===== src/rtl/qam_fir_scheduler.sv =====
// Symbol FIFO plus zero-stuffing sequencer feeding the I/Q pulse-shaping FIR pair.
// One symbol sample per OSR filter samples; the delay line is flushed with zeros at burst end or underrun.
module qam_fir_scheduler #(
    parameter int SYM_W      = 3,
    parameter int OUT_W      = 8,
    parameter int OSR        = 100,
    parameter int SAMPLE_DIV = 4,
    parameter int FIFO_DEPTH = 4,
    parameter int FLUSH_SYMS = 2
) (
    input  logic                    axi_clk,
    input  logic                    axi_rst,
    input  logic                    enable,
    input  logic                    s_valid,
    output logic                    s_ready,
    input  logic signed [SYM_W-1:0] s_i,
    input  logic signed [SYM_W-1:0] s_q,
    input  logic                    s_last,
    output logic                    fir_valid,
    output logic signed [OUT_W-1:0] fir_i,
    output logic signed [OUT_W-1:0] fir_q,
    output logic                    fir_sym,
    output logic                    busy,
    output logic                    underrun,
    input  logic                    clr_underrun
);
    localparam int DIV_W = $clog2(SAMPLE_DIV);
    localparam int PH_W  = $clog2(OSR);
    localparam int AW    = $clog2(FIFO_DEPTH);
    localparam int FL_W  = $clog2(FLUSH_SYMS + 1);

    typedef struct packed {
        logic             last;
        logic [SYM_W-1:0] i;
        logic [SYM_W-1:0] q;
    } sym_t;

    typedef enum logic [1:0] {IDLE, RUN, FLUSH} state_t;

    function automatic logic signed [OUT_W-1:0] sext(input logic [SYM_W-1:0] v);
        return {{(OUT_W-SYM_W){v[SYM_W-1]}}, v};
    endfunction

    state_t            state;
    logic [DIV_W-1:0]  div_cnt;
    logic [PH_W-1:0]   ph;
    logic [FL_W-1:0]   fl_cnt;
    logic              fl_last;
    logic              last_pend;

    sym_t              mem [FIFO_DEPTH];
    logic [AW-1:0]     wr_ptr, rd_ptr;
    logic [AW:0]       count, count_nxt;
    sym_t              head;
    logic              wr, pop, empty;

    logic              strobe, slot, fl_done;
    logic [PH_W-1:0]   ph_nxt;

    assign strobe  = (div_cnt == DIV_W'(SAMPLE_DIV - 1));
    assign slot    = (ph == '0);
    assign ph_nxt  = (ph == PH_W'(OSR - 1)) ? '0 : ph + 1'b1;
    assign fl_done = ((fl_cnt + 1'b1) == FL_W'(FLUSH_SYMS));
    assign wr      = s_valid && s_ready;
    assign empty   = (count == '0);
    assign head    = mem[rd_ptr];

    // Pop decision is shared by the FIFO pointers and the sequencer below.
    always_comb begin
        pop = 1'b0;
        if (strobe && enable && !empty) begin
            case (state)
                IDLE:    pop = 1'b1;
                RUN:     pop = slot && !last_pend;
                FLUSH:   pop = slot && !fl_last && !fl_done;
                default: pop = 1'b0;
            endcase
        end
    end

    always_comb begin
        count_nxt = count;
        if (wr && !pop)      count_nxt = count + 1'b1;
        else if (!wr && pop) count_nxt = count - 1'b1;
    end

    always_ff @(posedge axi_clk) begin
        if (wr) mem[wr_ptr] <= {s_last, s_i, s_q};
    end

    always_ff @(posedge axi_clk or posedge axi_rst) begin
        if (axi_rst) begin
            wr_ptr  <= '0;
            rd_ptr  <= '0;
            count   <= '0;
            s_ready <= 1'b0;
            div_cnt <= '0;
        end else begin
            if (wr)  wr_ptr <= wr_ptr + 1'b1;
            if (pop) rd_ptr <= rd_ptr + 1'b1;
            count   <= count_nxt;
            s_ready <= (count_nxt != (AW+1)'(FIFO_DEPTH));
            div_cnt <= strobe ? '0 : div_cnt + 1'b1;
        end
    end

    always_ff @(posedge axi_clk or posedge axi_rst) begin
        if (axi_rst) begin
            state     <= IDLE;
            ph        <= '0;
            fl_cnt    <= '0;
            fl_last   <= 1'b0;
            last_pend <= 1'b0;
            fir_valid <= 1'b0;
            fir_sym   <= 1'b0;
            fir_i     <= '0;
            fir_q     <= '0;
            busy      <= 1'b0;
            underrun  <= 1'b0;
        end else begin
            fir_valid <= 1'b0;
            fir_sym   <= 1'b0;
            // A set later in this block overrides the clear.
            if (clr_underrun) underrun <= 1'b0;
            if (strobe) begin
                case (state)
                    IDLE: begin
                        if (pop) begin
                            fir_valid <= 1'b1;
                            fir_sym   <= 1'b1;
                            fir_i     <= sext(head.i);
                            fir_q     <= sext(head.q);
                            last_pend <= head.last;
                            ph        <= PH_W'(1);
                            state     <= RUN;
                            busy      <= 1'b1;
                        end
                    end
                    RUN: begin
                        fir_valid <= 1'b1;
                        ph        <= ph_nxt;
                        if (pop) begin
                            fir_sym   <= 1'b1;
                            fir_i     <= sext(head.i);
                            fir_q     <= sext(head.q);
                            last_pend <= head.last;
                        end else begin
                            fir_i <= '0;
                            fir_q <= '0;
                            if (slot) begin
                                state   <= FLUSH;
                                fl_cnt  <= '0;
                                fl_last <= last_pend;
                                if (!last_pend && enable) underrun <= 1'b1;
                            end
                        end
                    end
                    FLUSH: begin
                        if (slot && fl_done) begin
                            state     <= IDLE;
                            busy      <= 1'b0;
                            ph        <= '0;
                            fl_cnt    <= '0;
                            last_pend <= 1'b0;
                        end else begin
                            fir_valid <= 1'b1;
                            ph        <= ph_nxt;
                            if (pop) begin
                                fir_sym   <= 1'b1;
                                fir_i     <= sext(head.i);
                                fir_q     <= sext(head.q);
                                last_pend <= head.last;
                                state     <= RUN;
                            end else begin
                                fir_i <= '0;
                                fir_q <= '0;
                                if (slot) fl_cnt <= fl_cnt + 1'b1;
                            end
                        end
                    end
                    default: state <= IDLE;
                endcase
            end
        end
    end
endmodule


===== config.mk =====
export PLATFORM = asap7
export DESIGN_NAME = qam_fir_scheduler
export DESIGN_NICKNAME = d
export VERILOG_FILES = /design/src/rtl/qam_fir_scheduler.sv
export SDC_FILE = /design/constraint.sdc
export NUM_CORES = 1
export LEC_CHECK = 0
export BUFFER_PORTS_ARGS = -buffer_cell BUFx2_ASAP7_75t_R
export CAP_MARGIN = 25
export CORE_MARGIN = 1
export CORE_UTILIZATION = 60
export CORNER = TC
export CTS_CLUSTER_DIAMETER = 50
export DETAILED_ROUTE_END_ITERATION = 10
export PLACE_DENSITY = 0.82
export SLEW_MARGIN = 10
export SYNTH_ARGS = -nofsm -noshare
export SYNTH_HDL_FRONTEND = slang
export SYNTH_SLANG_ARGS = --single-unit

===== constraint.sdc =====
# times in ps, capacitances in fF
create_clock -name axi_clk -period 720 [get_ports axi_clk]
set_clock_uncertainty 5 [all_clocks]
set_input_delay 144 -clock axi_clk [delete_from_list [all_inputs] [get_ports axi_clk]]
set_output_delay 144 -clock axi_clk [all_outputs]
set_load 1 [all_outputs]

; ---- Word level (Yosys, flattened, before mapping)
; Memories as Yosys holds them, arrays and structs flattened.
; Index checks and enable logic that the tools add are counted.
[op_classes]
n_addsub = 7
n_eq_ne = 13
mux = 49
n_reduce_logical = 31
n_bitwise = 1
[ops]
columns = cell, count
row1 = two-way mux 8 bit, 6
row2 = case mux 8 bit (3 select lines), 2
row3 = two-way mux 7 bit, 3
row4 = case mux 7 bit (3 select lines), 1
row5 = two-way mux 2 bit, 10
row6 = two-way mux 1 bit, 18
row7 = AND reduction 4 bit, 3
row8 = logical AND 1 bit, 10
row9 = != test 2 bit (second input constant), 5
row10 = != test 3 bit (second input constant), 3
row11 = adder 2 x 1 -> 2 bit (second input constant), 4
row12 = adder 7 x 1 -> 7 bit (second input constant), 1
row13 = == test 7 bit (second input constant), 1
row14 = logical NOT 7 bit, 1
row15 = == test 2 bit (second input constant), 3
row16 = logical NOT 1 bit, 6
row17 = two-way mux 3 bit, 2
row18 = case mux 1 bit (2 select lines), 3
row19 = case mux 1 bit (3 select lines), 2
row20 = case mux 2 bit (3 select lines), 1
row21 = AND reduction 3 bit, 2
row22 = AND reduction 6 bit, 1
row23 = nonzero test 2 bit, 3
row24 = case mux 2 bit (2 select lines), 1
row25 = other kinds (9), 9
[word_totals]
memories = 1
in_bits = 12
ram_bits = 28
output_inout_bits = 21
regBits = 43
[memory_table]
columns = memory, words, word_bits, read_ports, rd_clocked_by_memory_dff, wr, line_no
row1 = mem, 4, 7, 1, 0, 1, 51  ; sym_t mem [FIFO_DEPTH];

; ---- Longest topological paths before layout
; Gate-level depths: netlist (run 1).
[logic_depth]
word_depth = 10
mapped_depth = 9
ltp_nobuf = 7

; ---- Worst setup path before layout (run 1)
; No wires, ideal clock.
[synth_timing]
path_type = input port to flip-flop
from = in enable
to = reg ph[6]
cell_stages = 5
setup_time_ps = 18.7
arrival_time_ps = 314.4
setup_slack_ps = 381.9
path_buffers = 0
path_cell_list = OA211x2 -> OAI21x1 -> OR5x1 -> XOR2x2 -> AND2x2
[synth_between]
elab_chain_len = 5
[synth_rtl]
columns = element, line_no
row1 = from (decl), 13  ; input logic enable,
row2 = logical AND 1 bit (2 in a row), 71  ; if (strobe && enable && !empty) begin
row3 = two-way mux 1 bit, 71
row4 = != test 2 bit (no line), --
row5 = AND reduction 3 bit (no line), --
row6 = to (signal assigned), 141  ; ph <= ph_nxt;
row7 = to (signal assigned), 167  ; ph <= ph_nxt;
row8 = to (decl), 46  ; logic [PH_W-1:0] ph;
; Every way passes these cells.
; A chain may end at the register's enable or synchronous reset.

; ---- Worst setup path in the final report (run 1)
[layout_timing]
from = reg state[0]
to = reg s_ready
[layout_between]
elab_chain_len = 7
elab_cells_between_ends = 11
cone_classes = eq/ne: 3 / mux: 4 / reduce/logical: 4
[layout_rtl]
columns = element, line_no
row1 = from (decl), 44  ; state_t state;
row2 = from (signal assigned), 109  ; state <= IDLE;
row3 = from (signal assigned), 135  ; state <= RUN;
row4 = from (signal assigned), 151  ; state <= FLUSH;
row5 = "== test 2 bit, or another cell as far along", 72  ; case (state)
row6 = case mux 1 bit (3 select lines) *, 72
row7 = two-way mux 1 bit *, 71
row8 = logical AND 1 bit / logical NOT 1 bit (equally long branches), "84, 83"
row9 = two-way mux 3 bit / logical AND 1 bit (equally long branches), "84, 83"
row10 = two-way mux 3 bit *, 83  ; if (wr && !pop) count_nxt = count + 1'b1;
row11 = != test 3 bit *, 102  ; s_ready <= (count_nxt != (AW+1)'(FIFO_DEPTH));
row12 = to (signal assigned), 102
row13 = to (decl), 15  ; output logic s_ready,
; Every way passes the cells marked *; elsewhere a longest branch is shown, timed or not.

==> qor.txt, run 1 <==
share of cells above drive strength 1 = 0.370
CP Capture Type = flop
final hold violations = 0
vias per cell = 6.72
Reg area = 20.7 sq um
critical path cell sequence = INVx1 > AND3x1 > OA21x2 > OAI21x1 > INVx1 > OR5x1 > OA211x2
CP arrival = 453 ps
RSZ-0062 raised after global routing = false
Setup Fix Bufs, Post-CTS = 0
FILL cells = 398
Max clock buf depth = 2
CTS resizes = 0
first-pass GRT wire length = 1270 um
CTS tree = done
Die H = 10.7 um
P_leak = 36.9 nW
PwrDens = 9560 nW/um^2
Comb power frac = 0.430
drt wl/cell = 1.67 um
length of routed M3 wiring = 337 um
Worst path slowest cell = DFFASRHQNx1
M4 wire len = 97 um
crit-path max FO = 12
Finished Layout Cells = 451
Final Wtd Congestion = 0.552
R2R cell count = 7
number of cells on the worst hold path = 0
Sink Count = 61
setup TNS after final layout = 0 ps
vias in the first global route = 2,760
NumNets Final = 396
CTS Buf Count = 9
drt first pass iters = 4
switching share of power = 0.353
WL M2 = 297 um
Slew Limit Fails = 0
largest net degree at the start of global routing = 34
WS Path Type = flop to flop
CTS H-tree depth = 3
Avg Cell Area, Syn = 0.137 sq um
delay-heaviest family, CP = compound AO/OA/AOI/OAI gates
Area Growth Syn to Fin = 12.1%
Worst Tran Pin Value = 260 ps
# diodes = 0
Clock Power Share = 0.154
later-pin clock latency in the skew report = 64 ps
Placed Area = 49.1 sq um
WP depth = 7
io pins = 33
Routed Antenna Nets = 0
Root Driver = BUFx2
sequential cell area fraction in the yosys report = 0.456
MaxCap Viol Count = 0
Die Footprint = 114 sq um
Internal = 314 uW
Final HPWL DP = 534 um
endpoints failing setup = 0
Max Freq = 2490 MHz
Design Area, Final = 50.8 sq um
Initial DRC Count = 79
Worst slew margin = 0.186
dpl cells = 435
grt total ovfl = 0
hold-fix buffers at CTS = 0
Syn Inst Count = 331
CP bufs+invs = 2
Syn. warnings = 1
Die Wd = 10.7 um
DRC Markers = 0
DR vias = 3,031
cell mode on critical path = INVx1
Core Footprint = 72.3 sq um
num rows = 31
Req. time, crit path = 772 ps
sequential fraction of design power = 0.416
clk slew on worst S/H paths = 33 ps
status = finished, final reports clean
Hold Crit Class = flop to flop
library cells used by synthesis = 32
delay of the slowest critical-path stage = 97 ps
area of the multi-input gates = 20.9 sq um
fin crit period = 401 ps
Syn Std Cell Area = 45.4 sq um
CP startpoint kind = flop
P_sw = 172 uW
Starting Density = 0.627
Yosys reg bits = 61
fin crit share = 0.557
Port Buf Inserts = 32
total track usage = 0.0864
final wirelength = 751 um
peak supply drop = 0.00238 V
Util after Layout = 0.703
[metrics by stage]
stage               hold WS, ps  power, mW  setup WS, ps
floorplan                  47.7      0.393           382
global placement           49.0      0.411           322
detailed placement         50.2      0.413           317
CTS                        50.6      0.486           325
global route               52.8      0.503           308
finish                     50.0      0.486           319
[final cells by class]
class / instances / share of cell area
Multi-Input combinational cell: 203 / 0.411
Sequential cell: 61 / 0.407
Timing Repair Buffer: 33 / 0.0476
Inverter: 43 / 0.0373
Tap cell: 62 / 0.0356
Tie cell: 33 / 0.0284
Clock buffer: 12 / 0.0270
Clock inverter: 4 / 0.00660
[routing by layer]
metal  share of wire  vias up  track usage
M1                 -     1183            -
M2              0.40     1622        0.207
M3              0.45      206        0.158
M4              0.13       20       0.0321
M5             0.025        0       0.0281
M6                 0        0            0
M7                 0        -            0
[path summary, 6_finish.rpt]
kind,from,endpoint,slack (ps)
worst max register to register,state[0],s_ready,319
worst max-delay path,state[0],s_ready,319
max in group asynchronous,axi_rst,count[2],572
worst min-delay path,div_cnt[0],div_cnt[0],50
worst min register to register,div_cnt[0],div_cnt[0],50
min in group asynchronous,axi_rst,ph[2],107
[placed cells by master, fill, tap and decap left out, drive strengths merged]
cell type,instances
OA21,34
OAI22,1
DFFHQN,28
OR5,5
NAND2,39
DFFASRHQN,33
AOI22,2
OR2,3
AND2,15
AND3,11
OA211,22
OR4,2
NOR2,4
AND5,1
OA22,6
AOI21,2
AO32,1
BUF,45
XOR2,3
OAI21,7
XNOR2,8
AND4,2
AO21,28
AO22,1
TIEHI,33
OR3,6
INV,47
[power by group through the flow]
stage / combinational [mW] / sequential, mW / clock [mW]
finish: 0.209 / 0.202 / 0.0750
global route: 0.219 / 0.205 / 0.0785
CTS: 0.209 / 0.202 / 0.0751
detailed placement: 0.207 / 0.206 / 0
global placement: 0.205 / 0.206 / 0
floorplan: 0.206 / 0.186 / 0
[synth_stat cells]
cell type,n,area share
OA21x2,34,0.076
AO32x1,1,0.0026
XOR2x2,3,0.011
INVx2,1,0.0013
AO21x1,28,0.054
BUFx6f,2,0.0064
OR4x1,1,0.0022
INVx1,42,0.040
OA22x2,6,0.019
BUFx2,18,0.029
AND4x2,2,0.0051
AND3x1,11,0.021
OR2x2,3,0.0058
AOI21x1,2,0.0051
AO22x1,1,0.0029
XNOR2x2,8,0.028
AOI22x1,2,0.0064
OAI21x1,7,0.018
AND2x2,14,0.027
AND2x4,1,0.0032
BUFx3,3,0.0058
DFFASRHQNx1,33,0.28
OR5x1,5,0.013
OR3x1,6,0.012
OAI22x1,1,0.0032
DFFHQNx1,28,0.18
TIEHIx1,1,0.00096
OA211x2,22,0.057
NAND2x1,39,0.075
AND5x1,1,0.0026
OR4x2,1,0.0026
NOR2x1,4,0.0077
[worst reg2reg max path: cells and delay by family, from the launching register on]
family          cells  stage delay, ps
buf+inv             2              98
flops               1              97
simple gates        2              84
compound gates      3             111
[sequential cells by signal (all words and copies together) (netlist names)]
register and count:
busy 1, count 3, div_cnt 2, fir_i 3
fir_q 3, fir_sym 1, fir_valid 1, fl_cnt 2
fl_last 1, last_pend 1, mem 28, ph 7
rd_ptr 2, s_ready 1, state 2, underrun 1
wr_ptr 2
[logic make-up after synthesis]
| family | after synthesis | synth area share |
|---|---|---|
| AOI/OAI and AO/OA | 104 | 0.245 |
| xor gates and xnor gates | 11 | 0.0389 |
| buffers and inverters | 66 | 0.0829 |
| DFF | 61 | 0.456 |
| other | 1 | 0.000964 |
| and+or+nand+nor | 88 | 0.177 |
(Power assumes the default switching activity.)
==> inputs of run 2 (changes only) <==
--- a/config.mk
+++ b/config.mk
@@ -8,11 +8,11 @@
 export BUFFER_PORTS_ARGS = -buffer_cell BUFx2_ASAP7_75t_R
 export CAP_MARGIN = 25
 export CORE_MARGIN = 1
-export CORE_UTILIZATION = 60
+export CORE_UTILIZATION = 59
 export CORNER = TC
 export CTS_CLUSTER_DIAMETER = 50
 export DETAILED_ROUTE_END_ITERATION = 10
-export PLACE_DENSITY = 0.82
+export PLACE_DENSITY = 0.81
 export SLEW_MARGIN = 10
 export SYNTH_ARGS = -nofsm -noshare
 export SYNTH_HDL_FRONTEND = slang
==> constraint.sdc (replaced) <==
# times in ps, capacitances in fF
create_clock -name axi_clk -period 380 [get_ports axi_clk]
set_clock_uncertainty 5 [all_clocks]
set_input_delay 76 -clock axi_clk [delete_from_list [all_inputs] [get_ports axi_clk]]
set_output_delay 76 -clock axi_clk [all_outputs]
set_load 1 [all_outputs]
==> qor.txt, run 2 (same netlist as run 1, synthesis figures left out) <==
clk slew on worst S/H paths = 30 ps (was 33 ps)
Design Area, Final = 51.2 sq um (was 50.8 sq um)
Util after Layout = 0.682 (was 0.703)
Core Footprint = 75.1 sq um (was 72.3 sq um)
max FFs per register = 28 (unchanged)
Starting Density = 0.604 (was 0.627)
fin crit period = 329 ps (was 401 ps)
most frequent cells in the layout = 42 x INVx1, 42 x BUFx2, 39 x NAND2x1, 34 x OA21x2 (unchanged)
Slew Limit Fails = 0 (unchanged)
Max clock buf depth = 2 (unchanged)
endpoints failing setup = 0 (unchanged)
final wirelength = 745 um (was 751 um)
drt first pass iters = 4 (unchanged)
NumNets Final = 401 (was 396)
num rows = 32 (was 31)
drt wl/cell = 1.63 um (was 1.67 um)
R2R Path End = ph[6] (was s_ready)
grt total ovfl = 0 (unchanged)
Final Wtd Congestion = 0.555 (was 0.552)
PwrDens = 17,900 nW/um^2 (was 9560 nW/um^2)
Worst Tran Pin Value = 158 ps (was 260 ps)
vias in the first global route = 2,712 (was 2,760)
Routed Antenna Nets = 0 (unchanged)
Initial DRC Count = 72 (was 79)
Sink Count = 61 (unchanged)
CP startpoint kind = flop (unchanged)
Max Freq = 3040 MHz (was 2490 MHz)
CP Launch Point = div_cnt[0] (was state[0])
CTS H-tree depth = 3 (unchanged)
# diodes = 0 (unchanged)
largest net degree at the start of global routing = 31 (was 34)
CP Capture Type = flop (unchanged)
RSZ-0062 raised after global routing = false (unchanged)
number of cells on the worst hold path = 2 (was 0)
WS Path Type = flop to flop (unchanged)
hold-fix buffers at CTS = 0 (unchanged)
MaxCap Viol Count = 0 (unchanged)
P_leak = 37.3 nW (was 36.9 nW)
crit-path max FO = 9 (was 12)
CTS resizes = 0 (unchanged)
io pins = 33 (unchanged)
Final HPWL DP = 546 um (was 534 um)
setup TNS after final layout = 0 ps (unchanged)
Root Driver = BUFx2 (unchanged)
biggest regs = mem (28), ph (7) (unchanged)
status = finished, final reports clean (unchanged)
share of cells above drive strength 1 = 0.378 (was 0.370)
fin crit share = 0.866 (was 0.557)
reg2reg start = div_cnt[0] (was state[0])
CTS Buf Count = 9 (unchanged)
first-pass GRT wire length = 1250 um (was 1270 um)
Hold Crit Class = input port to flop (was flop to flop)
Die Footprint = 116 sq um (was 114 sq um)
Area Growth Syn to Fin = 12.9% (was 12.1%)
FF-to-FF setup slack = 51 ps (was 319 ps)
CP endpoint = ph[6] (was s_ready)
later-pin clock latency in the skew report = 62 ps (was 64 ps)
total track usage = 0.0857 (was 0.0864)
FILL cells = 403 (was 398)
Req. time, crit path = 420 ps (was 772 ps)
R2R cell count = 6 (was 7)
DR vias = 3,033 (was 3,031)
final hold violations = 0 (unchanged)
DRC Markers = 0 (unchanged)
Die Wd = 10.8 um (was 10.7 um)
CP arrival = 369 ps (was 453 ps)
Die H = 10.8 um (was 10.7 um)
peak supply drop = 0.00374 V (was 0.00238 V)
Placed Area = 49.6 sq um (was 49.1 sq um)
Worst slew margin = 0.507 (was 0.186)
CTS tree = done (unchanged)
Setup Fix Bufs, Post-CTS = 0 (unchanged)
Port Buf Inserts = 32 (unchanged)
vias per cell = 6.62 (was 6.72)
Top reg by flops = mem (unchanged)
run 2: changes by cell type in the layout (fill, tap and decap cells not counted), sizes merged:
| cell | before | now |
|---|---|---|
| INV | 47 | 45 |
| BUF | 45 | 52 |
run 2: how the worst min path moves through the flow:
stage / start / end
after global placement: div_cnt[0] / div_cnt[0]
after floorplan: div_cnt[0] / div_cnt[0]
final: clr_underrun / underrun
after CTS: clr_underrun / underrun
after global routing: clr_underrun / underrun
after detailed placement: div_cnt[0] / div_cnt[0]
run 2: through the flow:
stage	power (mW)	std cells	worst slack (ps)	hold slack (ps)
final	0.917	458	51.0	12.2
after detailed placement	0.790	442	57.3	49.8
after floorplan	0.744	363	77.7	47.7
after global placement	0.785	442	63.6	49.5
after global routing	0.949	458	42.7	8.76
after CTS	0.918	458	52.0	11.3
run 2: critical path: stages (launching register included):
cell and delay, ps:
DFFASRHQNx1 78, NOR2x1 37, OA211x2 46, OAI21x1 30, OR5x1 59, XOR2x2 37, AND2x2 19
run 2: routing by layer:
layer / up-vias / GRT usage / wire, um
M1: 1193 / - / -
M2: 1641 / 0.206 / 299
M3: 175 / 0.156 / 342
M4: 24 / 0.0291 / 85
M5: 0 / 0.0328 / 19
M6: 0 / 0 / 0
M7: - / 0 / 0
run 2: cell type report:
| class | count | area, sq um | area share |
|---|---|---|---|
| Timing Repair Buffer | 38 | 2.86 | 0.0558 |
| Sequential cell | 61 | 20.7 | 0.404 |
| Tie cell | 33 | 1.44 | 0.0282 |
| Clock buffer | 14 | 1.43 | 0.0279 |
| Tap cell | 64 | 1.87 | 0.0364 |
| Inverter | 43 | 1.90 | 0.0370 |
| Clock inverter | 2 | 0.146 | 0.00285 |
| Multi-Input combinational cell | 203 | 20.9 | 0.408 |
run 2: where the power goes:
group / internal [mW] / total (mW) / switching (mW)
sequential: 0.302 / 0.356 / 0.0538
combinational: 0.232 / 0.429 / 0.197
clock: 0.0636 / 0.132 / 0.0680
==> inputs of run 3 (changes only) <==
--- a/config.mk
+++ b/config.mk
@@ -5,14 +5,15 @@
 export SDC_FILE = /design/constraint.sdc
 export NUM_CORES = 1
 export LEC_CHECK = 0
+export ABC_AREA = 1
 export BUFFER_PORTS_ARGS = -buffer_cell BUFx2_ASAP7_75t_R
 export CAP_MARGIN = 25
 export CORE_MARGIN = 1
-export CORE_UTILIZATION = 59
+export CORE_UTILIZATION = 60
 export CORNER = TC
 export CTS_CLUSTER_DIAMETER = 50
 export DETAILED_ROUTE_END_ITERATION = 10
-export PLACE_DENSITY = 0.81
+export PLACE_DENSITY = 0.82
 export SLEW_MARGIN = 10
 export SYNTH_ARGS = -nofsm -noshare
 export SYNTH_HDL_FRONTEND = slang
==> qor.txt, run 3 <==
status = finished, final reports clean (unchanged)
Routed Antenna Nets = 0 (unchanged)
Max clock buf depth = 2 (unchanged)
fin crit period = 349 ps (was 329 ps)
CP Launch Point = state[1] (was div_cnt[0])
CTS tree = done (unchanged)
Port Buf Inserts = 32 (unchanged)
P_sw = 208 uW (was 319 uW)
first-pass GRT wire length = 1270 um (was 1250 um)
largest net degree at the start of global routing = 20 (was 31)
leading cell types by count after synthesis = 68 x AO21x1, 56 x NOR2x1, 38 x INVx1, 33 x DFFASRHQNx1, 28 x DFFHQNx1 (was 42 x INVx1, 39 x NAND2x1, 34 x OA21x2, 33 x DFFASRHQNx1)
drt wl/cell = 1.58 um (was 1.63 um)
CP arrival = 386 ps (was 369 ps)
later-pin clock latency in the skew report = 63 ps (was 62 ps)
Avg Cell Area, Syn = 0.134 sq um (was 0.137 sq um)
Initial DRC Count = 57 (was 72)
CP endpoint = s_ready (was ph[6])
Comb power frac = 0.286 (was 0.468)
setup TNS after final layout = 0 ps (unchanged)
io pins = 33 (unchanged)
DRC Markers = 0 (unchanged)
Worst slew margin = 0.567 (was 0.507)
peak supply drop = 0.00328 V (was 0.00374 V)
Die Wd = 10.8 um (about the same)
Syn. warnings = 1 (unchanged)
Util after Layout = 0.701 (was 0.682)
Syn Std Cell Area = 46.9 sq um (was 45.4 sq um)
endpoints failing setup = 0 (unchanged)
Synth area leader = DFFASRHQNx1 (unchanged)
grt total ovfl = 0 (unchanged)
NumNets Final = 422 (was 401)
MaxCap Viol Count = 0 (unchanged)
Clock Power Share = 0.249 (was 0.144)
global-route track usage on M3 = 0.158 (was 0.156)
# diodes = 0 (unchanged)
hold-fix buffers at CTS = 0 (unchanged)
most common cell after layout, fill and taps aside = AO21x1
Hold Crit Class = input port to flop (unchanged)
busiest grt layer = M2 (unchanged)
Post-synth top flop = DFFASRHQNx1 (unchanged)
Sink Count = 61 (unchanged)
Final HPWL DP = 570 um (was 546 um)
sequential cell area fraction in the yosys report = 0.441 (was 0.456)
max FFs per register = 28 (unchanged)
Slew Limit Fails = 0 (unchanged)
most frequent cells in the layout = 68 x AO21x1, 56 x NOR2x1, 42 x BUFx2, 38 x INVx1 (was 42 x INVx1, 42 x BUFx2, 39 x NAND2x1, 34 x OA21x2)
reg2reg start = state[1] (was div_cnt[0])
CP Capture Type = flop (unchanged)
global routing usage on M4 = 0.0221 (was 0.0291)
Post-synth ARST share = 0.541 (unchanged)
most frequent cell after synthesis = AO21x1 (was INVx1)
Max Freq = 2860 MHz (was 3040 MHz)
RSZ-0062 raised after global routing = false (unchanged)
WS Path Type = flop to flop (unchanged)
drt first pass iters = 3 (was 4)
R2R Path End = s_ready (was ph[6])
Setup Fix Bufs, Post-CTS = 0 (unchanged)
final hold violations = 0 (unchanged)
Worst Tran Pin Value = 138 ps (was 158 ps)
FF-to-FF setup slack = 31 ps (was 51 ps)
switching share of power = 0.321 (was 0.348)
CTS H-tree depth = 3 (unchanged)
Top reg by flops = mem (unchanged)
Final Wtd Congestion = 0.578 (was 0.555)
biggest regs = mem (28), ph (7) (unchanged)
Root Driver = BUFx2 (unchanged)
num rows = 32 (unchanged)
fin crit share = 0.919 (was 0.866)
Internal = 439 uW (was 597 uW)
R2R cell count = 9 (was 6)
PwrDens = 12,100 nW/um^2 (was 17,900 nW/um^2)
sequential fraction of design power = 0.466 (was 0.388)
share of cells above drive strength 1 = 0.219 (was 0.378)
crit-path max FO = 11 (was 9)
Syn Inst Count = 351 (was 331)
DR vias = 3,081 (was 3,033)
post-synth top area share = 0.267 (was 0.276)
vias per cell = 6.43 (was 6.62)
library cells used by synthesis = 33 (was 32)
top post-synthesis cells by area = DFFASRHQNx1 27%, DFFHQNx1 17%, AO21x1 13% (was DFFASRHQNx1 28%, DFFHQNx1 18%, OA21x2 7.6%)
Die Footprint = 118 sq um (was 116 sq um)
CTS resizes = 0 (unchanged)
Req. time, crit path = 417 ps (was 420 ps)
Die H = 10.8 um (about the same)
clk slew on worst S/H paths = 36 ps (was 30 ps)
vias in the first global route = 2,802 (was 2,712)
Yosys reg bits = 61 (unchanged)
Area Growth Syn to Fin = 13.6% (was 12.9%)
P_leak = 43.2 nW (was 37.3 nW)
Core Footprint = 76.0 sq um (was 75.1 sq um)
Starting Density = 0.617 (was 0.604)
grt M2 use = 0.188 (was 0.206)
final wirelength = 759 um (was 745 um)
total track usage = 0.0813 (was 0.0857)
CTS Buf Count = 9 (unchanged)
CP startpoint kind = flop (unchanged)
run 3: cell count changes after synthesis, sizes merged, moves of 6 or more:
cell   delta
OA21     -28
OA22      -6
NOR2     +56
OAI21     +8
NAND2    -18
AND3      -6
AND2      -6
XNOR2     -7
AOI21     +7
OA211    -22
AO21     +40
run 3: layout make-up:
cell class / instances / area, sq um
clock buffer: 13 / 1.72
fill: 380 / 22.8
multi-input combinational: 226 / 22.6
inverter: 43 / 2.07
timing repair buffer: 36 / 2.68
tap: 64 / 1.87
sequential: 61 / 20.7
tie: 33 / 1.44
clock inverter: 3 / 0.248
run 3: cell families (layout without fill, tap and decap cells):
group / Yosys count / after routing / share of synthesized area
XOR/XNOR: 9 / 9 / 0.0308
other: 1 / 33 / 0.000932
AND/OR/NAND/NOR: 110 / 110 / 0.224
flip-flops: 61 / 61 / 0.441
AO/OA/AOI/OAI: 107 / 107 / 0.227
buffers and inverters: 63 / 95 / 0.0771
run 3: worst min-delay path by stage:
stage	from	end	cells past startpoint	slack (ps)
final	s_i[0]	mem[2][3]	2	27
after CTS	s_i[0]	mem[1][3]	2	27
after detailed placement	div_cnt[0]	div_cnt[0]	0	51
after floorplan	div_cnt[0]	div_cnt[0]	0	49
after global routing	s_i[0]	mem[1][3]	2	22
after global placement	div_cnt[0]	div_cnt[0]	0	51
run 3: critical path, stage by stage, from the launching register on:
cell and delay (ps):
DFFASRHQNx1 82, INVx2 22, NOR2x1 27, NAND2x1 21
NOR2x1 21, OAI21x1 62, NOR2x1 29, OAI21x1 21
NAND2x1 16, NAND3x1 19
run 3: metrics by stage:
step / setup slack [ps] / hold WS (ps) / total power, mW / std cells / cell area [sq um]
after global placement: 42.3 / 50.7 / 0.489 / 463 / 51.3
after detailed placement: 37.3 / 51.0 / 0.492 / 463 / 51.3
after global routing: 16.6 / 22.4 / 0.666 / 479 / 53.3
final: 30.7 / 27.4 / 0.647 / 479 / 53.3
after floorplan: 63.3 / 49.2 / 0.475 / 383 / 48.3
after CTS: 34.2 / 26.6 / 0.647 / 479 / 53.3
run 3: layer usage:
layer,part of all wire,wire length [um]
M6,0,0
M3,0.49,370
M2,0.38,289
M4,0.10,76
M5,0.030,23
M7,0,0
run 3: power by group through the flow:
| stage | sequential, mW | clock (mW) | combinational (mW) |
|---|---|---|---|
| CTS | 0.301 | 0.161 | 0.185 |
| floorplan | 0.304 | 0 | 0.171 |
| finish | 0.301 | 0.161 | 0.185 |
| global placement | 0.308 | 0 | 0.181 |
| global route | 0.305 | 0.168 | 0.193 |
| detailed placement | 0.308 | 0 | 0.184 |
